## config.mk

```make
export PLATFORM = asap7
export DESIGN_NAME = seq_bit_serializer_flat
export DESIGN_NICKNAME = d
export VERILOG_FILES = /design/src/rtl/seq_bit_serializer_if.sv /design/src/rtl/seq_bit_serializer.sv /design/src/flat_wrapper.sv
export SDC_FILE = /design/constraint.sdc
export NUM_CORES = 1
export LEC_CHECK = 0
export BUFFER_PORTS_ARGS = -buffer_cell BUFx2_ASAP7_75t_R
export CORE_UTILIZATION = 50
export CORNER = WC
export CTS_CLUSTER_DIAMETER = 20
export DETAILED_ROUTE_END_ITERATION = 10
export PLACE_DENSITY = 0.79
export SLEW_MARGIN = 20
export SYNTH_ARGS = -nofsm -noshare
export SYNTH_HDL_FRONTEND = slang
export SYNTH_SLANG_ARGS = --single-unit
```

## constraint.sdc

```tcl
# times in ps, capacitances in fF
create_clock -name clk -period 450 [get_ports clk]
set_input_delay 45 -clock clk [delete_from_list [all_inputs] [get_ports clk]]
set_output_delay 45 -clock clk [all_outputs]
set_load 1 [all_outputs]
```

## src/rtl/seq_bit_serializer_if.sv

```systemverilog
`default_nettype none
// ============================================================================
// Module   : seq_bit_serializer_if
// Purpose  : Word handshake and serial-stream bundle for seq_bit_serializer.
// Revision : 1.0  initial release
// ============================================================================
interface seq_bit_serializer_if #(
   parameter int WIDTH = 12
) ();

   logic [WIDTH-1:0] in_data;
   logic             in_valid;
   logic             in_ready;
   logic             ser_en;
   logic             ser_out;
   logic             ser_valid;
   logic             frame_start;
   logic             frame_end;
   logic             busy;

   // Upstream word source plus downstream bit consumer
   modport master (
      output in_data,
      output in_valid,
      output ser_en,
      input  in_ready,
      input  ser_out,
      input  ser_valid,
      input  frame_start,
      input  frame_end,
      input  busy
   );

   // The serializer itself
   modport slave (
      input  in_data,
      input  in_valid,
      input  ser_en,
      output in_ready,
      output ser_out,
      output ser_valid,
      output frame_start,
      output frame_end,
      output busy
   );

endinterface
`default_nettype wire

```

## src/rtl/seq_bit_serializer.sv

```systemverilog
`default_nettype none
// ============================================================================
// Module   : seq_bit_serializer
// Purpose  : Parallel-to-serial feeder with a one-word holding buffer and
//            frame markers; optional even-parity bit under SER_PARITY_EN.
// Revision : 1.0  initial release
// ============================================================================
module seq_bit_serializer #(
   parameter int   WIDTH      = 12,
   parameter bit   LSB_FIRST  = 1'b1,
   parameter logic IDLE_LEVEL = 1'b0
) (
   input  wire logic            clk,
   input  wire logic            rst,
   seq_bit_serializer_if.slave  sif
);

`ifdef SER_PARITY_EN
   localparam int c_frame_len = WIDTH + 1;
`else
   localparam int c_frame_len = WIDTH;
`endif
   localparam int                c_cnt_w    = $clog2(WIDTH + 2);
   localparam logic [c_cnt_w-1:0] c_last_idx = c_cnt_w'(c_frame_len - 1);
   localparam logic [c_cnt_w-1:0] c_cnt_one  = c_cnt_w'(1);

   typedef enum logic [0:0] {
      S_IDLE  = 1'b0,
      S_SHIFT = 1'b1
   } state_t;

   state_t                  r_state;
   logic                    r_hold_full;
   logic [WIDTH-1:0]        r_hold_data;
   logic [c_frame_len-1:0]  r_shift;
   logic [c_cnt_w-1:0]      r_count;
   logic                    r_ser_out;
   logic                    r_ser_valid;
   logic                    r_frame_start;
   logic                    r_frame_end;
   logic                    r_busy;

   logic [c_frame_len-1:0]  w_frame_word;
   logic                    w_accept;
   logic                    w_advance;
   logic                    w_last;
   logic                    w_load;
   state_t                  w_state_nxt;
   logic [c_frame_len-1:0]  w_shift_nxt;
   logic [c_cnt_w-1:0]      w_count_nxt;
   logic                    w_hold_full_nxt;
   logic                    w_shifting_nxt;

   // Frame is pre-ordered so the next bit to send always sits at bit 0
   always_comb begin
      w_frame_word = '0;
      for (int i = 0; i < WIDTH; i++) begin
         w_frame_word[i] = LSB_FIRST ? r_hold_data[i] : r_hold_data[WIDTH-1-i];
      end
`ifdef SER_PARITY_EN
      w_frame_word[WIDTH] = ^r_hold_data;
`endif
   end

   assign w_accept  = sif.in_valid & ~r_hold_full;
   assign w_advance = (r_state == S_SHIFT) & sif.ser_en;
   assign w_last    = (r_count == c_last_idx);
   // Reload on the last advance keeps back-to-back frames gapless
   assign w_load    = r_hold_full & ((r_state == S_IDLE) | (w_advance & w_last));

   always_comb begin
      w_state_nxt = r_state;
      w_shift_nxt = r_shift;
      w_count_nxt = r_count;
      if (w_load) begin
         w_state_nxt = S_SHIFT;
         w_shift_nxt = w_frame_word;
         w_count_nxt = '0;
      end else if (w_advance) begin
         if (w_last) begin
            w_state_nxt = S_IDLE;
            w_count_nxt = '0;
         end else begin
            w_shift_nxt = r_shift >> 1;
            w_count_nxt = r_count + c_cnt_one;
         end
      end
      w_hold_full_nxt = w_load ? 1'b0 : (w_accept ? 1'b1 : r_hold_full);
      w_shifting_nxt  = (w_state_nxt == S_SHIFT);
   end

   always_ff @(posedge clk) begin
      if (rst) begin
         r_state       <= S_IDLE;
         r_hold_full   <= 1'b0;
         r_hold_data   <= '0;
         r_shift       <= '0;
         r_count       <= '0;
         r_ser_out     <= IDLE_LEVEL;
         r_ser_valid   <= 1'b0;
         r_frame_start <= 1'b0;
         r_frame_end   <= 1'b0;
         r_busy        <= 1'b0;
      end else begin
         r_state     <= w_state_nxt;
         r_hold_full <= w_hold_full_nxt;
         r_shift     <= w_shift_nxt;
         r_count     <= w_count_nxt;
         if (w_accept) begin
            r_hold_data <= sif.in_data;
         end
         r_ser_valid   <= w_shifting_nxt;
         r_ser_out     <= w_shifting_nxt ? w_shift_nxt[0] : IDLE_LEVEL;
         r_frame_start <= w_shifting_nxt & (w_count_nxt == '0);
         r_frame_end   <= w_shifting_nxt & (w_count_nxt == c_last_idx);
         r_busy        <= w_shifting_nxt | w_hold_full_nxt;
      end
   end

   assign sif.in_ready    = ~r_hold_full;
   assign sif.ser_out     = r_ser_out;
   assign sif.ser_valid   = r_ser_valid;
   assign sif.frame_start = r_frame_start;
   assign sif.frame_end   = r_frame_end;
   assign sif.busy        = r_busy;

endmodule
`default_nettype wire

```

## src/flat_wrapper.sv

```systemverilog
// flat-port wrapper written by rule: the top's interface ports become plain ports
module seq_bit_serializer_flat 
#(
   parameter int   WIDTH      = 12,
   parameter bit   LSB_FIRST  = 1'b1,
   parameter logic IDLE_LEVEL = 1'b0
)
  (clk, rst, sif_in_data, sif_in_valid, sif_ser_en, sif_in_ready, sif_ser_out, sif_ser_valid, sif_frame_start, sif_frame_end, sif_busy);
  seq_bit_serializer_if #(.WIDTH(WIDTH)) sif_i ();
  input  wire logic clk;
  input  wire logic rst;
  input wire logic [$bits(sif_i.in_data)-1:0] sif_in_data;
  input wire logic [$bits(sif_i.in_valid)-1:0] sif_in_valid;
  input wire logic [$bits(sif_i.ser_en)-1:0] sif_ser_en;
  output wire logic [$bits(sif_i.in_ready)-1:0] sif_in_ready;
  output wire logic [$bits(sif_i.ser_out)-1:0] sif_ser_out;
  output wire logic [$bits(sif_i.ser_valid)-1:0] sif_ser_valid;
  output wire logic [$bits(sif_i.frame_start)-1:0] sif_frame_start;
  output wire logic [$bits(sif_i.frame_end)-1:0] sif_frame_end;
  output wire logic [$bits(sif_i.busy)-1:0] sif_busy;
  assign sif_i.in_data = sif_in_data;
  assign sif_i.in_valid = sif_in_valid;
  assign sif_i.ser_en = sif_ser_en;
  assign sif_in_ready = sif_i.in_ready;
  assign sif_ser_out = sif_i.ser_out;
  assign sif_ser_valid = sif_i.ser_valid;
  assign sif_frame_start = sif_i.frame_start;
  assign sif_frame_end = sif_i.frame_end;
  assign sif_busy = sif_i.busy;
  seq_bit_serializer #(.WIDTH(WIDTH), .LSB_FIRST(LSB_FIRST), .IDLE_LEVEL(IDLE_LEVEL)) u_core (.clk(clk), .rst(rst), .sif(sif_i));
endmodule
```

==> results of run 1 <==
## layer usage
layer  vias to the layer above  global-route usage (%)  wire (um)  share of wire (%)
M1                         649                       -          -                  -
M2                         862                    13.7        145                 38
M3                          79                    12.3        187                 49
M4                          15                    2.88         31                8.2
M5                           0                    3.01         14                3.7
M6                           0                       0          0                  0
M7                           -                       0          0                  0
## registers in the layout (all words and copies together), names as in the netlist
name and cells:
u_core.r_hold_full 1, u_core.r_shift 12, u_core.sif.busy 1, u_core.r_state 1, u_core.sif.frame_start 1, u_core.r_count 4, u_core.sif.ser_out 1, u_core.r_hold_data 12
u_core.sif.frame_end 1
## layout by cell type, fill, tap and decap left out, types with 3 or more instances in the layout
cell type	synthesis	routed
AOI21x1	4	4
NOR2x1	12	12
DFFHQNx1	34	34
OA21x2	3	3
AND3x1	7	7
OR2x2	4	4
BUFx2	21	38
AO21x1	12	12
NAND2x1	18	18
OA211x2	25	25
INVx1	11	11
OA33x2	4	4
OR3x1	9	9
AND2x2	3	3
## final timing paths
kind / slack [ps] / endpoint / startpoint / cells after the start
min: 9 / u_core.r_hold_data[9] / sif_in_data[9] / 2
min reg2reg: 97 / u_core.r_shift[11] / u_core.r_shift[11] / 2
max: 13 / u_core.r_shift[4] / u_core.r_count[1] / 7
max reg2reg: 13 / u_core.r_shift[4] / u_core.r_count[1] / 7
## critical path: cells and delay by family, from the launching register on
family          cells  cell delay [ps]
simple gates        3              108
compound gates      2              116
flops               1               94
buf+inv             2               97
## power breakdown
part	switching, uW	leakage (uW)	total [uW]	internal [uW]
logic	11.9	0.200	24.4	12.3
clock network	23.4	0.0143	47.6	24.2
registers	2.64	0.0914	78.5	75.8
## metrics by stage
stage | utilization [%] | instance area, sq um | cells | setup WS (ps) | power [uW]
6_report | 57.6 | 26.4 | 249 | 12.6 | 151
5_1_grt | 57.6 | 26.4 | 249 | 4.75 | 155
4_1_cts | 57.1 | 26.2 | 246 | 14.2 | 151
3_5_place_dp | 55.1 | 25.3 | 237 | 23.9 | 105
3_3_place_gp | 55.1 | 25.3 | 237 | 27.5 | 105
2_1_floorplan | - | 23.5 | 180 | 35.7 | 103
## cell type report
type / instances / area [sq um] / share of cell area (%)
Multi-Input combinational cell: 110 / 11.1 / 42.0
Sequential cell: 34 / 9.91 / 37.5
Timing Repair Buffer: 35 / 2.58 / 9.76
Tap cell: 50 / 1.46 / 5.52
Clock buffer: 7 / 0.773 / 2.92
Inverter: 12 / 0.539 / 2.04
Clock inverter: 1 / 0.0729 / 0.276
## cells by family (layout without fill, tap and decap cells)
logic type | Yosys count | in the layout | synth area share [%]
AO/OA/AOI/OAI | 49 | 49 | 23.2
XOR/XNOR | 1 | 1 | 0.683
buffers and inverters | 36 | 55 | 10.6
flip-flops | 34 | 34 | 42.2
AND/OR/NAND/NOR | 60 | 60 | 23.4
## repair_timing
| item | in CTS | in global routing |
|---|---|---|
| hold buffers | 1 | 3 |
| endpoints found under the setup margin | 0 | 0 |
| hold endpoints to repair | 1 | 3 |
==> metrics.txt, run 1 <==
CTS max path bufs=2; Syn Nets=196; Worst slew margin=46.1%; H-Tree Depth=2; CP dominant cell by count=NOR2x1; Routability Congestion=0.536; WP data arrival=492 ps; setup TNS=0 ps; final wirelength=379 um; DR WL/cell=1.52 um; # fillers=244; synthesized area per cell=0.130 sq um; remaining antenna violation count=0; vias=1605; fmax=2.29 GHz; synth top area cells=DFFHQNx1, OA211x2, NAND2x1; CP max stage delay=94 ps; CP Cell Sequence=BUFx2 -> NOR2x1 -> AND3x1 -> BUFx3 -> OA33x2 -> OA211x2 -> NOR2x1; DP HPWL=280 um; CTS tree=built; post-route clock period utilization=97.2%; n_diodes=0; outcome=complete, no violations; clk slew on worst S/H paths=51 ps; Area Growth Syn to Fin=12.5%; cell count after synthesis=180; Worst setup SP type=flop; clock skew=7.77 ps; asr flop ratio synth=0%; top cell type's share of synthesized area=42.2%; IO Pins=22; Unique masters post-synth=24; cell taking the most area after synthesis=DFFHQNx1; Sink Count=34; largest net degree at the start of global routing=25; Nets=214; CTS resizes=0; worst-margin pin slew=173 ps; fin. max-slew vios=0; Seq/Total Area, Yosys=42.2%; initial core utilization=51.1%; Mapped Area=23.5 sq um; CP Capture Type=flop; Die Ht=8.85 um; most common cell in the netlist=DFFHQNx1; PwrDens=5690 nW/um^2; CP max stage cell=DFFHQNx1; unrepaired setup endpoints after global routing=false; Min-Delay Path Class=primary input to flop; CTS buffer count=5; ys flop type=DFFHQNx1; # Max-Cap Violations=0; Crit Path Max Fanout=10; Clk Latency, worst-skew pair=78 ps; Final min period=437 ps; die width=8.85 um; root buf cell=BUFx2; leakage power figure=0.306 uW; postcts setup bufs=0; port bufs=21; final setup fails=0; router iterations before antenna repair=4; worst hold margin=8.60 ps; overall routing resource usage=6.52%; DR vias/cell=6.45; number of global-route vias before repair=1510; final routed DRC violation total=0; CORE AREA=45.9 sq um; Final Hold Vio Count=0; Synth warnings=1; share of cells above drive strength 1=45.2%; FF+latch count, synth=34; num rows=25; WP data required=504 ps; initial drt markers=61; DIE AREA=78.4 sq um; commonest cells in the netlist=DFFHQNx1, OA211x2, BUFx2, NAND2x1; grt total ovfl=0; Crit Path Category=flop to flop; first-pass GRT wire length=644 um; Max VDD drop=1060 uV
No activity file was read; power rests on OpenSTA's default activity.
==> inputs of run 2 (changes only) <==
--- a/config.mk
+++ b/config.mk
@@ -8,6 +8,7 @@
 export BUFFER_PORTS_ARGS = -buffer_cell BUFx2_ASAP7_75t_R
 export CORE_UTILIZATION = 50
 export CORNER = WC
+export CTS_BUF_LIST = BUFx4_ASAP7_75t_R BUFx8_ASAP7_75t_R
 export CTS_CLUSTER_DIAMETER = 20
 export DETAILED_ROUTE_END_ITERATION = 10
 export PLACE_DENSITY = 0.79
==> constraint.sdc (replaced) <==
# times in ps, capacitances in fF
create_clock -name clk -period 450 [get_ports clk]
set_input_delay 90 -clock clk [delete_from_list [all_inputs] [get_ports clk]]
set_output_delay 90 -clock clk [all_outputs]
set_load 1 [all_outputs]
==> run 2 against run 1 <==
First-iteration DRC count down 61%. Largest power group unchanged. Worst hold slack better by 44 ps. Total power down 1.4%. Register-to-register slack better by 10 ps.
==> metrics.txt, run 2 (synthesized netlist as in run 1, its figures left out) <==
number of global-route vias before repair=1550; WP data required=508 ps; Worst slew margin=45.1%; CTS buffer count=5; largest net degree at the start of global routing=25; H-Tree Depth=2; CP Cell Sequence=INVx1 -> OR5x1 -> BUFx2 -> OR2x2 -> OA211x2 -> NOR2x2; Clk Latency, worst-skew pair=78 ps; DP HPWL=298 um; postcts setup bufs=0; unrepaired setup endpoints after global routing=false; most frequent cells in the layout=DFFHQNx1, BUFx2, OA211x2; Crit Path Max Fanout=9; R2R depth=6; root buf cell=BUFx4; final setup fails=0; final routed DRC violation total=0; initial drt markers=24; remaining antenna violation count=0; fmax=2.34 GHz; # fillers=231; router iterations before antenna repair=2; n_diodes=0; Largest regs=u_core.r_hold_data x12, u_core.r_shift x12, u_core.r_count x4; CP Buf/Inv Count=2; worst-margin pin slew=176 ps; CORE AREA=45.9 sq um; Area Growth Syn to Fin=11.7%; leakage power figure=0.303 uW; vias=1598; Sequential Power Share=53.2%; fin cells=247; first-pass GRT wire length=665 um; DR vias/cell=6.47; IO Pins=22; Min-Delay Path Class=primary input to flop; die width=8.85 um; final wirelength=390 um; Crit path max-delay family=simple AND/OR/NAND/NOR gates; CTS max path bufs=2; grt total ovfl=0; WP data arrival=485 ps; CP Capture Type=flop; Final Hold Vio Count=0; setup TNS=0 ps; # hold bufs at CTS=0; post-route clock period utilization=94.9%; critical path depth=6; Logic pwr share=16.5%; # Max-Cap Violations=0; commonest non-fill, non-tap cell in the layout=DFFHQNx1; port bufs=21; clock skew=4.63 ps; outcome=complete, no violations; DIE AREA=78.4 sq um; CTS tree=built; overall routing resource usage=6.75%; # placed instances=239; CP max stage delay=100 ps; Routability Congestion=0.569; Clock power frac=30.3%; CTS resizes=0; area of the multi-input gates=11.1 sq um; initial core utilization=51.1%; DR WL/cell=1.58 um; PwrDens=5660 nW/um^2; P_sw=37.1 uW; Worst setup SP type=flop; Max VDD drop=1540 uV; share of cells above drive strength 1=44.7%; Sink Count=34; fin. max-slew vios=0; Die Ht=8.85 um; P_int=111 uW; CP max stage cell=DFFHQNx1; num rows=25; Crit Path Category=flop to flop; switching share of total power=25.0%; Min-Delay Path Depth=2; clk slew on worst S/H paths=31 ps; Nets=212; sequential cell area=9.91 sq um; Final min period=427 ps
-- run 2: cell count changes in the layout (fill, tap and decap cells not counted), sizes merged --
cell  previous run  this run
BUF             42        40
-- run 2: path summary, 6_finish.rpt --
path / start / endpoint / slack, ps
max: u_core.r_count[2] / u_core.r_shift[6] / 23
min: sif_in_valid / u_core.r_hold_full / 52
max reg2reg: u_core.r_count[2] / u_core.r_shift[6] / 23
min reg2reg: u_core.r_hold_data[11] / u_core.r_shift[11] / 102
-- run 2: per-stage QoR --
stage                     cell area [sq um]  utilization (%)  setup slack, ps  total power, uW  hold slack (ps)
after floorplan                        23.5                -             35.7              103             92.8
after global placement                 25.4             55.4             27.5              105              101
after detailed placement               25.4             55.4             23.4              106              102
after CTS                              26.2             57.1             24.4              149             52.1
after global routing                   26.2             57.1             9.72              153             50.1
final                                  26.2             57.1             22.8              148             52.4
-- run 2: power by group through the flow --
stage	clock, uW	sequential (uW)	combinational, uW
5_1_grt	47.7	79.1	25.8
3_5_place_dp	0	81.5	24.4
3_3_place_gp	0	81.5	24.0
6_report	45.0	78.9	24.5
2_1_floorplan	0	81.5	21.1
4_1_cts	45.4	78.9	24.6
-- run 2: per-layer routing --
layer / vias to the layer above / GRT usage, % / part of all wire (%) / routed length [um]
M1: 645 / - / - / -
M2: 842 / 13.3 / 37 / 144
M3: 96 / 13.8 / 50 / 194
M4: 15 / 3.25 / 9.5 / 37
M5: 0 / 2.51 / 3.3 / 13
M6: 0 / 0 / 0 / 0
M7: - / 0 / 0 / 0
-- run 2: layout make-up --
cell class,count,share of cell area [%]
Sequential cell,34,37.8
Timing Repair Buffer,33,9.28
Multi-Input combinational cell,110,42.3
Tap cell,50,5.56
Inverter,12,2.06
Clock buffer,7,2.72
Clock inverter,1,0.278
-- run 2: worst reg2reg max path, stage by stage (launching register included) --
cell	delay (ps)
DFFHQNx1	100
INVx1	39
OR5x1	93
BUFx2	57
OR2x2	41
OA211x2	60
NOR2x2	15
==> inputs of run 3 (changes only) <==
--- a/config.mk
+++ b/config.mk
@@ -12,6 +12,7 @@
 export CTS_CLUSTER_DIAMETER = 20
 export DETAILED_ROUTE_END_ITERATION = 10
 export PLACE_DENSITY = 0.79
+export RECOVER_POWER = 25
 export SLEW_MARGIN = 20
 export SYNTH_ARGS = -nofsm -noshare
 export SYNTH_HDL_FRONTEND = slang
==> run 3 against run 2 <==
Combinational power about the same. Critical path depth unchanged. Non-clock buffer count unchanged. Clock skew about the same. Worst hold slack about the same. Final area down 0.11%. Setup slack worse by 0.11 ps. Fmax about the same. Register-to-register slack about the same. Utilization down 0.064 points. Wire length unchanged. Largest cell class unchanged.
==> metrics.txt, run 3 (synthesized netlist as in run 1, its figures left out) <==
outcome=complete, no violations; Min-Delay Path Depth=2; Min-Delay Path Class=primary input to flop; number of global-route vias before repair=1550; largest net degree at the start of global routing=25; worst-margin pin slew=177 ps; leakage power figure=0.302 uW; # fillers=232; unrepaired setup endpoints after global routing=false; IO Pins=22; PnR worst setup slack=22.7 ps; post-route clock period utilization=95.0%; vias=1607; DP HPWL=298 um; final core utilization=57.0%; Hold EP=u_core.r_hold_full; root buf cell=BUFx4; worst reg2reg endpoint=u_core.r_shift[6]; DIE AREA=78.4 sq um; CP max stage delay=100 ps; overall routing resource usage=6.75%; hold_sp=sif_in_valid; Crit Path Category=flop to flop; commonest non-fill, non-tap cell in the layout=DFFHQNx1; CTS tree=built; Sink Count=34; clk slew on worst S/H paths=31 ps; r2r startpoint=u_core.r_count[2]; Nets=212; # placed instances=239; # Max-Cap Violations=0; DR WL/cell=1.58 um; H-Tree Depth=2; first-pass GRT wire length=665 um; port bufs=21; WP data required=508 ps; num rows=25; DR vias/cell=6.51; postcts setup bufs=0; die width=8.85 um; Setup WS pre-CTS=23.4 ps; fmax=2.34 GHz; n_diodes=0; PwrDens=5660 nW/um^2; CP Capture Type=flop; Final min period=427 ps; fin. max-slew vios=0; Max VDD drop=1540 uV; Area Growth Syn to Fin=11.5%; final setup fails=0; CORE AREA=45.9 sq um; remaining antenna violation count=0; fin cells=247; WP data arrival=485 ps; setup TNS=0 ps; final routed DRC violation total=0; CTS max path bufs=2; Worst setup SP type=flop; CP Cell Sequence=INVx1 -> OR5x1 -> BUFx2 -> OR2x2 -> OA211x2 -> NOR2x2; share of cells above drive strength 1=44.2%; initial core utilization=51.1%; FF-to-FF setup slack=23 ps; placed inst area=25.4 sq um; Final Hold Vio Count=0; CP max stage cell=DFFHQNx1; Largest regs=u_core.r_hold_data x12, u_core.r_shift x12, u_core.r_count x4; initial drt markers=26; CTS resizes=0; Die Ht=8.85 um; Clk Latency, worst-skew pair=78 ps; router iterations before antenna repair=2; R2R depth=6; final wirelength=390 um; most frequent cells in the layout=DFFHQNx1, BUFx2, OA211x2; Crit Path Max Fanout=9; grt total ovfl=0; Worst slew margin=44.7%; clock skew=4.64 ps; Routability Congestion=0.569; # hold bufs at CTS=0; CTS buffer count=5; fin area=26.2 sq um
## run 3: changes by cell type in the layout (fill, tap and decap cells not counted)
cell / change
AND3x1: +1
AND3x2: -1
BUFx2: +1
BUFx3: -1
## run 3: how the worst max path moves through the flow
stage / start / to / cells past startpoint
floorplan: u_core.r_count[1] / u_core.r_shift[10] / 6
global placement: sif_ser_en / u_core.r_shift[6] / 7
detailed placement: sif_ser_en / u_core.r_shift[6] / 7
CTS: u_core.r_count[2] / u_core.r_shift[6] / 6
global route: u_core.r_count[2] / u_core.r_shift[10] / 6
finish: u_core.r_count[2] / u_core.r_shift[6] / 6
## run 3: where the power goes
part	internal, uW	total, uW	switching (uW)
combinational	12.2	24.4	12.0
clock	22.5	45.0	22.4
sequential	76.2	78.9	2.65
## run 3: stage by stage
stage,hold slack (ps),total power (uW)
after global placement,101,105
after global routing,50.2,152
after detailed placement,102,106
after CTS,52.1,149
after floorplan,92.8,103
final,52.5,148
## run 3: per-layer routing
layer	GRT usage, %	up-vias	wire length (um)
M5	2.51	0	13
M7	0	-	0
M3	13.8	99	194
M1	-	645	-
M2	13.3	848	142
M4	3.25	15	39
M6	0	0	0
## run 3: worst max-delay path, delay by kind of cell (launching register included)
| kind | cells | cell delay [ps] |
|---|---|---|
| compound gates | 1 | 60 |
| buf+inv | 2 | 96 |
| flops | 1 | 100 |
| simple gates | 3 | 148 |
## run 3: layout make-up
type	count	area, sq um	share of cell area (%)
sequential	34	9.91	37.8
inverter	12	0.539	2.06
timing repair buffer	33	2.42	9.24
tap	50	1.46	5.56
clock buffer	7	0.714	2.73
multi-input combinational	110	11.1	42.3
clock inverter	1	0.0729	0.278
